--- src/rtl/smg_display_arbiter.sv ---
// smg_display_arbiter: round-robin sharing of one 6-digit seven-segment display
// between NREQ number sources. Each grant is held for a minimum number of cycles
// unless the owner withdraws its request.
module smg_display_arbiter #(
    parameter int unsigned NREQ       = 3,
    parameter int unsigned HOLD_CYC   = 50_000_000,
    parameter int unsigned CNT_W      = 26,
    parameter logic [23:0] IDLE_VALUE = 24'h000000
) (
    input  logic                 CLK,
    input  logic                 RST,
    input  logic [NREQ-1:0]      req,
    input  logic [NREQ*24-1:0]   number_in,
    output logic [23:0]          number_sig,
    output logic [NREQ-1:0]      grant,
    output logic                 switch_pulse,
    output logic                 busy
);

    localparam int unsigned IDX_W = (NREQ > 1) ? $clog2(NREQ) : 1;

    typedef enum logic {
        ST_IDLE,
        ST_HOLD
    } state_e;

    state_e            state_q, state_d;
    logic [NREQ-1:0]   grant_q, grant_d;
    logic [IDX_W-1:0]  last_q, last_d;
    logic [CNT_W-1:0]  cnt_q, cnt_d;
    logic [23:0]       number_q, number_d;
    logic              pulse_q, pulse_d;
    logic              busy_q, busy_d;

    logic              win_found;
    logic [IDX_W-1:0]  win_idx;
    logic              decide;

    // Round-robin scan starting after the last winner; the last winner is checked last.
    always_comb begin
        win_found = 1'b0;
        win_idx   = '0;
        for (int k = 1; k <= int'(NREQ); k++) begin
            int unsigned idx;
            idx = (int'(last_q) + k) % int'(NREQ);
            if (!win_found && req[IDX_W'(idx)]) begin
                win_found = 1'b1;
                win_idx   = IDX_W'(idx);
            end
        end
        // In HOLD the owner is always last_q; decide on expiry or withdrawal.
        decide = (state_q == ST_IDLE) || (cnt_q == '0) || !req[last_q];
    end

    // Next-state, next-grant and next display value.
    always_comb begin
        state_d = state_q;
        grant_d = grant_q;
        last_d  = last_q;
        cnt_d   = cnt_q;
        pulse_d = 1'b0;
        if (decide) begin
            if (win_found) begin
                grant_d = NREQ'(1) << win_idx;
                last_d  = win_idx;
                cnt_d   = CNT_W'(HOLD_CYC - 1);
                state_d = ST_HOLD;
                pulse_d = (grant_q == '0) || (win_idx != last_q);
            end else begin
                grant_d = '0;
                cnt_d   = '0;
                state_d = ST_IDLE;
            end
        end else begin
            cnt_d = cnt_q - CNT_W'(1);
        end

        // Only the owner's slice is ever selected, so non-owner data cannot leak.
        number_d = IDLE_VALUE;
        for (int i = 0; i < int'(NREQ); i++) begin
            if (grant_d[i]) begin
                number_d = number_in[24*i +: 24];
            end
        end
        busy_d = |grant_d;
    end

    // State and registered outputs, synchronous active-high reset.
    always_ff @(posedge CLK) begin
        if (RST) begin
            state_q  <= ST_IDLE;
            grant_q  <= '0;
            last_q   <= IDX_W'(NREQ - 1);
            cnt_q    <= '0;
            number_q <= IDLE_VALUE;
            pulse_q  <= 1'b0;
            busy_q   <= 1'b0;
        end else begin
            state_q  <= state_d;
            grant_q  <= grant_d;
            last_q   <= last_d;
            cnt_q    <= cnt_d;
            number_q <= number_d;
            pulse_q  <= pulse_d;
            busy_q   <= busy_d;
        end
    end

    assign number_sig   = number_q;
    assign grant        = grant_q;
    assign switch_pulse = pulse_q;
    assign busy         = busy_q;

endmodule
--- config.mk ---
export PLATFORM = asap7
export DESIGN_NAME = smg_display_arbiter
export DESIGN_NICKNAME = d
export VERILOG_FILES = /design/src/rtl/smg_display_arbiter.sv
export SDC_FILE = /design/constraint.sdc
export NUM_CORES = 1
export LEC_CHECK = 0
export ABC_AREA = 1
export BUFFER_PORTS_ARGS = -buffer_cell BUFx4_ASAP7_75t_R
export CELL_PAD_IN_SITES_DETAIL_PLACEMENT = 0
export CELL_PAD_IN_SITES_GLOBAL_PLACEMENT = 1
export CORE_ASPECT_RATIO = 0.5
export CORE_MARGIN = 1.2
export CORE_UTILIZATION = 27
export CORNER = WC
export CTS_CLUSTER_SIZE = 20
export DETAILED_ROUTE_END_ITERATION = 6
export MAX_ROUTING_LAYER = M5
export PLACE_DENSITY_LB_ADDON = 0.12
export SLEW_MARGIN = 20
export SYNTH_ARGS = -nofsm -noshare
export SYNTH_HDL_FRONTEND = slang
export SYNTH_SLANG_ARGS = --single-unit
--- constraint.sdc ---
# times in ps, capacitances in fF
create_clock -name CLK -period 1115 [get_ports CLK]
set_input_delay 55.75 -clock CLK [delete_from_list [all_inputs] [get_ports CLK]]
set_output_delay 55.75 -clock CLK [all_outputs]
set_load 2 [all_outputs]
==> summary.txt, run 1 <==
Critical path
  – Crit path max-delay family: buffers and inverters
  – Critical path class: flop to flop
  – Critical Path Source Type: flop
  – Levels on crit path: 13
  – Crit-path max FO: 17
  – CP required: about 1200 ps
  – Buf/Inv on CP: 4
  – Worst endpoint data arrival time: roughly 760 ps
  – Reg2Reg Depth: 13
  – Critical-path top delay cell: DFFHQNx1
  – Crit end category: flop
  – Biggest cell delay along the critical path: around 140 ps
  – Reg2reg setup slack: between 400 and 500 ps
  – Sequence of cells on the critical path: XOR2x2 > INVx2 > NAND2x1 > NAND2x2 > AOI21x1 > OAI21x1 > INVx1 > NAND2x1 > NAND2x2 > BUFx2 > NAND3x1 > AOI21x1 > BUFx2

Power and ir drop
  – Pwr/cell area: 5550 mW/mm^2
  – Max VDD drop: 2.01 mV
  – Lkg Pwr: 742 nW

Placed design
  – Pre-CTS WS: about 430 ps
  – DP HPWL: between 800 and 900 um
  – GPL Wtd Cong: ~0.55
  – Number of port buffers: approximately 110
  – Inst Count DP: 524

Timing
  – Max Slew Vio Count: 0
  – Clk_skew: roughly 5.5 ps
  – RSZ-0062 raised after global routing: no
  – FMAX: 1.46 GHz
  – Fin crit period: ~690 ps
  – Fin. Hold Viols: 0
  – Worst rel slew slack: around a third
  – Slew of the pin with the lowest slew margin: roughly 210 ps
  – Fin worst setup slack: ~430 ps
  – Setup TNS: 0 ps
  – Final setup vio count: 0
  – Final Cycle Share: approximately 60%

Routing
  – Post-Route WL: between 1 and 1.5 mm
  – WL/cell: ~2.0 um
  – Vias/cell: 6.15
  – Vias: approximately 3,400
  – Post-DRT Antenna Nets: 0
  – # DRC: 0
  – Drt pass-1 iters: 4
  – First DRT Iteration DRCs: 64

Floorplan
  – Die width: roughly 21 um
  – Initial Util: between 20% and 30%
  – DIE HEIGHT: roughly 12 um
  – Core area: roughly 170 um^2
  – Full die area: 257 um^2
  – IO Count: between 100 and 150
  – Row cnt: 34

Global routing
  – M2 Resource Use GR: between 10% and 20%
  – M4 Usage GRT: under 10%
  – First-pass GRT wire length: around 1.7 mm
  – Total Routing Usage GR: under 10%
  – Routing usage on M3: under 10%
  – Most Crowded Layer GR: M2
  – GRT overflow: 0
  – Vias in the first global route: 3,452
  – Largest net degree at the start of global routing: 27

Status
  – Status: completed

Finish
  – Fillers: 879
  – N_diodes: 0
  – Synth-to-Final Area Change: 28.3%
  – Nets: 553
  – Final std cells w/o fill: 549
  – Fraction of layout cells with a size suffix above 1: between 30% and 40%

Clock tree
  – Longest Clk Path Bufs: 2
  – Clk sinks: 58
  – Clock buffer count from CTS: 9
  – CTS tree: done
  – Worst-skew pair later-pin latency: about 90 ps
  – Clock Root Buffer: BUFx4
  – H-tree Lvls: 3
  – Worst-path clk slew: 32 ps
  – Post-CTS setup repair buffer count: 0

Yosys
  – Top-count cell post-synth: AOI21x1
  – Sequential fraction of the synthesis area: between 30% and 40%
  – Main flop type after synthesis: DFFHQNx1
  – Syn Nets: around 440
  – Top cell type's share of synthesized area: between 30% and 40%
  – Cell Area, Synth: 49.2 um^2
  – Dominant cell type by area after synthesis: DFFHQNx1
  – Synth Instances: 367
  – Syn. warnings: 1
  – Asr flop ratio synth: 0%
  – Unique masters post-synth: 28
  – Top cells by area, synth: DFFHQNx1 (34%), AOI21x1 (14%), NAND3x1 (8.8%), OAI21x1 (7.1%), XNOR2x2 (4.2%)
  – Register bit total from synthesis: 58
  – Post-Syn Area per Cell: 0.134 um^2
  – Post-synth top cells: AOI21x1 (60), DFFHQNx1 (58), INVx1 (42)

Worst hold path
  – Hold path cells: 3
  – Hold Path Class: input pin to flop

Run
  – Max-cap violations: 0
[stage by stage]
stage / hold slack, ps / power [W] / cell area, um^2 / util, %
floorplan: 66.0 / 0.000278 / 49.2 / -
global placement: 94.2 / 0.000307 / 60.2 / 34.5
detailed placement: 94.6 / 0.000307 / 60.2 / 34.5
CTS: 2.23 / 0.000355 / 62.6 / 35.9
global route: 0.0916 / 0.000369 / 63.2 / 36.2
finish: 7.80 / 0.000351 / 63.2 / 36.2
[cell families after synthesis]
kind of cell,Yosys count,synth area share [%]
AO/OA/AOI/OAI,118,26.5
XOR/XNOR,17,5.54
buffers and inverters,70,9.00
flip-flops,58,34.4
AND/OR/NAND/NOR,104,24.6
[report_power, final]
part           internal, W  switching, W
sequential       0.0000827     0.0000132
clock            0.0000299     0.0000186
combinational    0.0000840      0.000122
total             0.000197      0.000153
[worst reg2reg max path, stage by stage, from the launching register on]
cell and delay, ps:
DFFHQNx1 135, XOR2x2 88, INVx2 20, NAND2x1 25, NAND2x2 23, AOI21x1 21
OAI21x1 31, INVx1 26, NAND2x1 22, NAND2x2 68, BUFx2 121, NAND3x1 36
AOI21x1 22, BUFx2 30
[final timing paths]
kind                       from              to
setup / recovery      last_q[0]  number_sig[21]
hold / removal    number_in[51]   number_sig[3]
setup reg to reg      last_q[0]  number_sig[21]
hold reg to reg        cnt_q[8]        cnt_q[8]
[what timing repair did]
| action | CTS | global route |
|---|---|---|
| setup endpoints to repair | 0 | 0 |
| hold endpoints to repair | 3 | 7 |
| resized for setup | 0 | 0 |
| hold buffers | 1 | 8 |
[per-layer routing]
metal / share of wire (%) / routed length [um]
M7: 0 / 0
M6: 0 / 0
M5: 9.1 / 99
M4: 12 / 131
M3: 41 / 452
M2: 37 / 407
[placed cells by master (no fill, tap or decap), types with 2 or more instances in the layout]
cell type	n
NAND2x2	7
XOR2x2	4
AND4x1	2
NOR3x1	3
INVx1	41
BUFx2	13
INVx2	5
AOI21x1	60
BUFx4f	2
AND3x1	11
OAI21x1	30
DFFHQNx1	58
INVx4	3
NAND3x1	27
XNOR2x2	13
BUFx4	114
AND2x2	9
NOR2x2	2
BUFx10	3
AO21x1	23
NOR2x1	17
AND5x1	2
NAND2x1	18
OA21x2	4
OR2x2	3
[flip-flops by register name, summed over array words and instances, names as in the netlist]
name	cells
busy	1
grant	3
state_q	1
cnt_q	26
last_q	2
number_sig	24
switch_pulse	1
[area by class of cell]
cell class / instances / area [um^2] / share of cell area, %
inverters: 49 / 2.35 / 3.72
repair buffers: 119 / 11.8 / 18.6
well taps: 68 / 1.98 / 3.14
clock inverters: 1 / 0.0729 / 0.115
multi-input cells: 239 / 27.9 / 44.2
clock buffers: 15 / 2.20 / 3.49
flip-flops and latches: 58 / 16.9 / 26.8
(Power assumes the default switching activity.)
==> run 2: changes to the inputs <==
==> constraint.sdc (replaced) <==
# times in ps, capacitances in fF
create_clock -name CLK -period 610 [get_ports CLK]
set_input_delay 30.5 -clock CLK [delete_from_list [all_inputs] [get_ports CLK]]
set_output_delay 30.5 -clock CLK [all_outputs]
set_load 2 [all_outputs]
==> run 2 against run 1 <==
Net effect: global-route usage up 0.30 points; maximum frequency is 18% higher; total power is 87% higher; flip-flop and latch count did not move; non-clock buffer count is 55 higher; utilization rose by 2.0 points; routed wire length rose by 3.8%; via count increased by 6.5%; clock skew rose by 1.1 ps; first-iteration DRC count up 16%; final cell count rose by 9.5%.
==> summary.txt, run 2 (synthesis gave the netlist of run 1 again) <==
Status
  – Status: completed (unchanged)

Clock tree
  – Clk sinks: 58 (unchanged)
  – H-tree Lvls: 3 (unchanged)
  – Clock Root Buffer: BUFx4 (unchanged)
  – Worst-path clk slew: 30 ps (was 32 ps)
  – Worst-skew pair later-pin latency: 90 ps (was 91 ps)
  – CTS tree: done (unchanged)
  – Clock buffer count from CTS: 9 (unchanged)
  – Longest Clk Path Bufs: 2 (unchanged)

Critical path
  – Critical path class: flop to flop (unchanged)
  – Biggest cell delay along the critical path: 104 ps (was 135 ps)
  – Worst endpoint data arrival time: 654 ps (was 759 ps)
  – Crit-path max FO: 16 (was 17)
  – Crit end category: flop (unchanged)
  – Sequence of cells on the critical path: NAND2x2 > NOR2x1 > NAND2x2 > NOR3x2 > NAND3x1 > OAI21x1 > INVx2 > NAND2x1 > NAND2x2 > BUFx10 > NAND3x1 > AOI21x1 > BUFx2 (was XOR2x2 > INVx2 > NAND2x1 > NAND2x2 > AOI21x1 > OAI21x1 > INVx1 > NAND2x1 > NAND2x2 > BUFx2 > NAND3x1 > AOI21x1 > BUFx2)
  – Buf/Inv on CP: 3 (was 4)
  – CP required: 681 ps (was 1188 ps)
  – Crit path top cell by count: NAND2x2
  – Crit path max-delay family: simple AND/OR/NAND/NOR gates (was buffers and inverters)
  – Critical-path top delay cell: DFFHQNx1 (unchanged)
  – Critical Path Source Type: flop (unchanged)

Finish
  – Largest Register: cnt_q (unchanged)
  – Synth-to-Final Area Change: 35.2% (was 28.3%)
  – Most common cell after layout, fill and taps aside: BUFx4 (unchanged)
  – Nets: 608 (was 553)
  – N_diodes: 0 (unchanged)
  – Max reg flops: 26 (unchanged)
  – Fraction of layout cells with a size suffix above 1: 45.0% (was 38.9%)
  – Fillers: 906 (was 879)
  – Most frequent cells in the layout: BUFx4 (114), BUFx2 (65), AOI21x1 (60) (was BUFx4 (114), AOI21x1 (60), DFFHQNx1 (58))

Timing
  – FMAX: 1.72 GHz (was 1.46 GHz)
  – Setup TNS: 0 ps (unchanged)
  – Fin crit period: 583 ps (was 686 ps)
  – Final Cycle Share: 95.5% (was 61.5%)
  – Fin. Hold Viols: 0 (unchanged)
  – RSZ-0062 raised after global routing: no (unchanged)
  – Final setup vio count: 0 (unchanged)
  – Fin worst setup slack: 27.5 ps (was 429 ps)
  – Clk_skew: 6.61 ps (was 5.48 ps)
  – Slew of the pin with the lowest slew margin: 220 ps (was 214 ps)
  – Worst rel slew slack: 31.3% (was 33.0%)
  – Max Slew Vio Count: 0 (unchanged)

Floorplan
  – Initial Util: 28.2% (unchanged)
  – IO Count: 106 (unchanged)
  – Full die area: 257 um^2 (unchanged)
  – Row cnt: 34 (unchanged)
  – DIE HEIGHT: 11.9 um (unchanged)
  – Die width: 21.5 um (unchanged)
  – Core area: 174 um^2 (unchanged)

Power and ir drop
  – Clock share of power: 9.2% (was 13.8%)
  – Sequential share of power: 26.6% (was 27.4%)
  – Sw Ratio: 44.0% (was 43.7%)
  – Cell Int Power: 0.000366 W (was 0.000197 W)
  – Net Sw Power: 0.000288 W (was 0.000153 W)
  – Combinational fraction of design power: 64.2% (was 58.8%)
  – Pwr/cell area: 9840 mW/mm^2 (was 5550 mW/mm^2)
  – Lkg Pwr: 801 nW (was 742 nW)
  – Max VDD drop: 3.40 mV (was 2.01 mV)

Global routing
  – Total Routing Usage GR: 7.41% (was 7.12%)
  – Vias in the first global route: 3,674 (was 3,452)
  – GRT overflow: 0 (unchanged)
  – First-pass GRT wire length: 1.80 mm (was 1.71 mm)
  – Largest net degree at the start of global routing: 27 (unchanged)

Routing
  – # DRC: 0 (unchanged)
  – Post-Route WL: 1.13 mm (was 1.09 mm)
  – Vias/cell: 5.98 (was 6.15)
  – Drt pass-1 iters: 3 (was 4)
  – Post-DRT Antenna Nets: 0 (unchanged)
  – WL/cell: 1.88 um (was 1.99 um)
  – First DRT Iteration DRCs: 74 (was 64)
  – Vias: 3,596 (was 3,376)

Placed design
  – DP HPWL: 842 um (was 830 um)
  – Number of port buffers: 105 (unchanged)
  – Pre-CTS WS: 36.1 ps (was 434 ps)
  – GPL Wtd Cong: 0.570 (was 0.552)

Worst hold path
  – Hold Path Class: input pin to flop (unchanged)

Run
  – Max-cap violations: 0 (unchanged)
==> run 2: cell types whose count changed in the layout (fill, tap and decap cells not counted), sizes merged <==
cell  before  now
INV       50   49
BUF      134  187
==> run 2: power by group through the flow <==
stage	logic [W]	clock network, W	registers [W]
floorplan	0.000334	0	0.000174
CTS	0.000419	0.0000618	0.000174
global placement	0.000393	0	0.000178
global route	0.000447	0.0000650	0.000176
detailed placement	0.000392	0	0.000178
finish	0.000421	0.0000603	0.000174
==> run 2: worst paths after layout <==
path                                     from        endpoint  slack [ps]  cells past startpoint
worst max register to register       cnt_q[5]  number_sig[21]          27                     13
worst min-delay path            number_in[47]  number_sig[23]          11                      4
worst min register to register       cnt_q[8]        cnt_q[8]          99                      2
worst max-delay path                 cnt_q[5]  number_sig[21]          27                     13
==> run 2: repair_timing <==
action                     4_1_cts  5_1_grt
setup buffers                    0        7
hold endpoints to repair        27        0
gates resized for setup          0        6
setup endpoints to repair        0       24
hold buffers                    50        0
==> run 2: cell type report <==
class                      instances  area (um^2)  share of cell area (%)
tap                               68         1.98                    2.98
timing repair buffer             174         16.1                    24.1
multi-input combinational        239         27.9                    41.9
sequential                        58         16.9                    25.4
clock buffer                      13         1.34                    2.01
inverter                          49         2.38                    3.57
==> run 2: metrics by stage <==
step | power [W] | instances | hold slack (ps) | util [%] | instance area, um^2
floorplan | 0.000508 | 367 | 40.7 | - | 49.2
global placement | 0.000571 | 531 | 68.6 | 34.9 | 60.9
detailed placement | 0.000570 | 531 | 68.7 | 34.9 | 60.9
CTS | 0.000655 | 594 | 6.83 | 37.8 | 65.9
global route | 0.000688 | 601 | 4.05 | 38.2 | 66.6
finish | 0.000655 | 601 | 11.2 | 38.2 | 66.6
==> run 2: worst register-to-register path, stage delays in order (launching register included) <==
cell and delay, ps:
DFFHQNx1 104, NAND2x2 41, NOR2x1 31, NAND2x2 31
NOR3x2 34, NAND3x1 36, OAI21x1 49, INVx2 29
NAND2x1 24, NAND2x2 44, BUFx10 62, NAND3x1 27
AOI21x1 21, BUFx2 31
==> run 2: per-layer routing <==
| metal | up-vias | global-route usage [%] | wire length (um) |
|---|---|---|---|
| M5 | 0 | 2.77 | 96 |
| M7 | - | - | 0 |
| M6 | 0 | - | 0 |
| M1 | 1533 | - | - |
| M2 | 1825 | 11.3 | 434 |
| M3 | 159 | 10.0 | 477 |
| M4 | 79 | 4.14 | 124 |
==> run 3: changes to the inputs <==
--- a/config.mk
+++ b/config.mk
@@ -5,7 +5,6 @@
 export SDC_FILE = /design/constraint.sdc
 export NUM_CORES = 1
 export LEC_CHECK = 0
-export ABC_AREA = 1
 export BUFFER_PORTS_ARGS = -buffer_cell BUFx4_ASAP7_75t_R
 export CELL_PAD_IN_SITES_DETAIL_PLACEMENT = 0
 export CELL_PAD_IN_SITES_GLOBAL_PLACEMENT = 1
==> run 3 against run 2 <==
Net effect: final cell count is 20% lower; total power fell by 55%; flip-flop and latch count unchanged; via count decreased by 11%; first-iteration DRC count up 43%; count of clock-buffer cells in the layout increased by 3.
==> summary.txt, run 3 <==
Global routing
  – Vias in the first global route: 3,284 (was 3,674)
  – Largest net degree at the start of global routing: 29 (was 27)
  – First-pass GRT wire length: 1.57 mm (was 1.80 mm)
  – Total Routing Usage GR: 7.15% (was 7.41%)
  – GRT overflow: 0 (unchanged)

Run
  – Max-cap violations: 0 (unchanged)

Routing
  – First DRT Iteration DRCs: 106 (was 74)
  – Post-Route WL: 1.01 mm (was 1.13 mm)
  – WL/cell: 2.10 um (was 1.88 um)
  – Vias/cell: 6.70 (was 5.98)
  – Drt pass-1 iters: 3 (unchanged)
  – Post-DRT Antenna Nets: 0 (unchanged)
  – # DRC: 0 (unchanged)
  – Vias: 3,215 (was 3,596)

Power and ir drop
  – Lkg Pwr: 722 nW (was 801 nW)
  – Cell Int Power: 0.000223 W (was 0.000366 W)
  – Clock share of power: 33.4% (was 9.2%)
  – Max VDD drop: 1.41 mV (was 3.40 mV)
  – Pwr/cell area: 5300 mW/mm^2 (was 9840 mW/mm^2)
  – Sequential share of power: 38.5% (was 26.6%)
  – Net Sw Power: 0.0000718 W (was 0.000288 W)
  – Combinational fraction of design power: 28.0% (was 64.2%)
  – Sw Ratio: 24.3% (was 44.0%)

Yosys
  – Post-synthesis compound-gate area fraction: 25.8% (was 26.5%)
  – Main combinational cell family by area after synthesis: compound AO/OA/AOI/OAI gates (unchanged)
  – Top-count cell post-synth: DFFHQNx1 (was AOI21x1)
  – Syn. warnings: 1 (unchanged)
  – Main flop type after synthesis: DFFHQNx1 (unchanged)
  – Simple-gate share of the synthesized area: 13.4% (was 24.6%)
  – Unique masters post-synth: 29 (was 28)
  – Cell Area, Synth: 42.5 um^2 (was 49.2 um^2)
  – Dominant cell type by area after synthesis: DFFHQNx1 (unchanged)
  – Post-synth top cells: DFFHQNx1 (58), INVx1 (34), OA211x2 (27) (was AOI21x1 (60), DFFHQNx1 (58), INVx1 (42))
  – Sequential fraction of the synthesis area: 39.8% (was 34.4%)
  – Synth Instances: 302 (was 367)
  – Top cell type's share of synthesized area: 39.8% (was 34.4%)
  – Adder-Cell Fraction of Synth Area: 0% (unchanged)
  – Top cells by area, synth: DFFHQNx1 (40%), AO221x1 (8.6%), OA211x2 (7.4%), XNOR2x2 (6.8%), BUFx6f (6.5%) (was DFFHQNx1 (34%), AOI21x1 (14%), NAND3x1 (8.8%), OAI21x1 (7.1%), XNOR2x2 (4.2%))
  – Post-synthesis xor/xnor area fraction: 7.54% (was 5.54%)
  – Post-Syn Area per Cell: 0.141 um^2 (was 0.134 um^2)
  – Asr flop ratio synth: 0% (unchanged)
  – Register bit total from synthesis: 58 (unchanged)
  – Syn Nets: 379 (was 444)

Critical path
  – Biggest cell delay along the critical path: 110 ps (was 104 ps)
  – Worst endpoint data arrival time: 649 ps (was 654 ps)
  – Crit end category: flop (unchanged)
  – Sequence of cells on the critical path: AND5x2 > AND4x2 > AND5x2 > NOR2x2 > AO21x2 > AO221x1 > OA211x2 (was NAND2x2 > NOR2x1 > NAND2x2 > NOR3x2 > NAND3x1 > OAI21x1 > INVx2 > NAND2x1 > NAND2x2 > BUFx10 > NAND3x1 > AOI21x1 > BUFx2)
  – Buf/Inv on CP: 0 (was 3)
  – Critical-path top delay cell: DFFHQNx1 (unchanged)
  – Critical path class: flop to flop (unchanged)
  – Crit path max-delay family: simple AND/OR/NAND/NOR gates (unchanged)
  – CP required: 691 ps (was 681 ps)
  – Crit-path max FO: 25 (was 16)
  – Critical Path Source Type: flop (unchanged)
  – Crit path top cell by count: AND5x2 (was NAND2x2)

Floorplan
  – Initial Util: 27.9% (was 28.2%)
  – Row cnt: 32 (was 34)
  – DIE HEIGHT: 11.3 um (was 11.9 um)
  – IO Count: 106 (unchanged)
  – Core area: 153 um^2 (was 174 um^2)
  – Die width: 20.1 um (was 21.5 um)
  – Full die area: 227 um^2 (was 257 um^2)

Finish
  – Fraction of layout cells with a size suffix above 1: 57.5% (was 45.0%)
  – Synth-to-Final Area Change: 31.1% (was 35.2%)
  – Most frequent cells in the layout: BUFx4 (114), DFFHQNx1 (58), INVx1 (34) (was BUFx4 (114), BUFx2 (65), AOI21x1 (60))
  – Max reg flops: 26 (unchanged)
  – Largest Register: cnt_q (unchanged)
  – Design Area, Final: 55.7 um^2 (was 66.6 um^2)
  – N_diodes: 0 (unchanged)
  – Final core utilization: 36.5% (was 38.2%)
  – Most common cell after layout, fill and taps aside: BUFx4 (unchanged)
  – Nets: 488 (was 608)

Placed design
  – GPL Wtd Cong: 0.610 (was 0.570)
  – Placed cell areas: 51.3 um^2 (was 60.9 um^2)
  – DP HPWL: 749 um (was 842 um)
  – Number of port buffers: 105 (unchanged)
  – Pre-CTS WS: 42.5 ps (was 36.1 ps)

Clock tree
  – H-tree Lvls: 3 (unchanged)
  – Post-CTS setup repair buffer count: 0 (unchanged)
  – Worst-path clk slew: 31 ps (was 30 ps)
  – Worst-skew pair later-pin latency: 90 ps (about the same)
  – Longest Clk Path Bufs: 2 (unchanged)
  – Clock buffer count from CTS: 9 (unchanged)
  – Clock Root Buffer: BUFx4 (unchanged)
  – Clk sinks: 58 (unchanged)
  – CTS tree: done (unchanged)
  – Post-cts sizing count: 0 (unchanged)

Timing
  – Setup TNS: 0 ps (unchanged)
  – Max Slew Vio Count: 0 (unchanged)
  – FMAX: 1.76 GHz (was 1.72 GHz)
  – Fin worst setup slack: 41.5 ps (was 27.5 ps)
  – Worst rel slew slack: 57.8% (was 31.3%)
  – Final Cycle Share: 93.2% (was 95.5%)
  – Slew of the pin with the lowest slew margin: 135 ps (was 220 ps)
  – Fin. Hold Viols: 0 (unchanged)
  – Fin crit period: 568 ps (was 583 ps)
  – Final setup vio count: 0 (unchanged)
  – RSZ-0062 raised after global routing: no (unchanged)
  – Clk_skew: 7.53 ps (was 6.61 ps)
  – Hold_ws: 13.0 ps (was 11.2 ps)

Status
  – Status: completed (unchanged)

Worst hold path
  – Hold Path Class: input pin to flop (unchanged)
-- run 3: cell types whose count changed in the layout (fill, tap and decap cells not counted), sizes merged, moves of 4 or more --
cell,previous run,this run
AOI21,60,4
NAND3,27,0
NOR2,19,3
AO221,0,25
OA211,1,27
OAI21,30,3
NOR3,4,0
NAND2,25,4
AND2,9,17
BUF,187,152
AND4,2,6
OA21,4,11
INV,49,34
XNOR2,13,18
-- run 3: worst register-to-register path: cells and delay by family, from the launching register on --
family             cells  stage delay (ps)
AOI/OAI and AO/OA      3              206
DFF                    1              110
and+or+nand+nor        4              246
-- run 3: final cells by class --
type                            count  area [um^2]
Sequential cell                    58         16.9
Timing Repair Buffer              136         13.0
Multi-Input combinational cell    172         19.9
Inverter                           34         1.49
Tap cell                           64         1.87
Clock buffer                       16         2.60
Fill cell                         722         96.8
-- run 3: cell families (layout without fill, tap and decap cells) --
logic type	count (synthesis)	after routing
flops	58	58
xor+xnor	20	20
simple gates	58	58
compound gates	94	94
buf+inv	72	186
-- run 3: metal layers --
layer	wire length, um	global-route usage [%]
M6	0	-
M7	0	-
M5	74	2.74
M3	461	10.9
M2	398	11.0
M4	74	2.19
-- run 3: per-stage QoR --
step | cells | power (W)
4_1_cts | 475 | 0.000298
3_3_place_gp | 439 | 0.000198
5_1_grt | 480 | 0.000306
2_1_floorplan | 302 | 0.000183
6_report | 480 | 0.000295
3_5_place_dp | 439 | 0.000198
-- run 3: power groups by stage --
stage / combinational, W / sequential, W / clock [W]
2_1_floorplan: 0.0000668 / 0.000116 / 0
3_3_place_gp: 0.0000806 / 0.000117 / 0
3_5_place_dp: 0.0000810 / 0.000117 / 0
4_1_cts: 0.0000832 / 0.000114 / 0.000101
5_1_grt: 0.0000870 / 0.000115 / 0.000104
6_report: 0.0000827 / 0.000114 / 0.0000987
-- run 3: path summary, 6_finish.rpt --
| path | start | end | slack [ps] | cells after the start |
|---|---|---|---|---|
| min reg2reg | cnt_q[25] | cnt_q[25] | 119 | 2 |
| min | req[2] | last_q[1] | 13 | 3 |
| max reg2reg | cnt_q[0] | number_sig[16] | 42 | 7 |
| max | cnt_q[0] | number_sig[16] | 42 | 7 |
-- run 3: what timing repair did --
action	CTS	global route
endpoints found under the hold margin	20	5
hold buffers	20	5
setup endpoints to repair	0	0
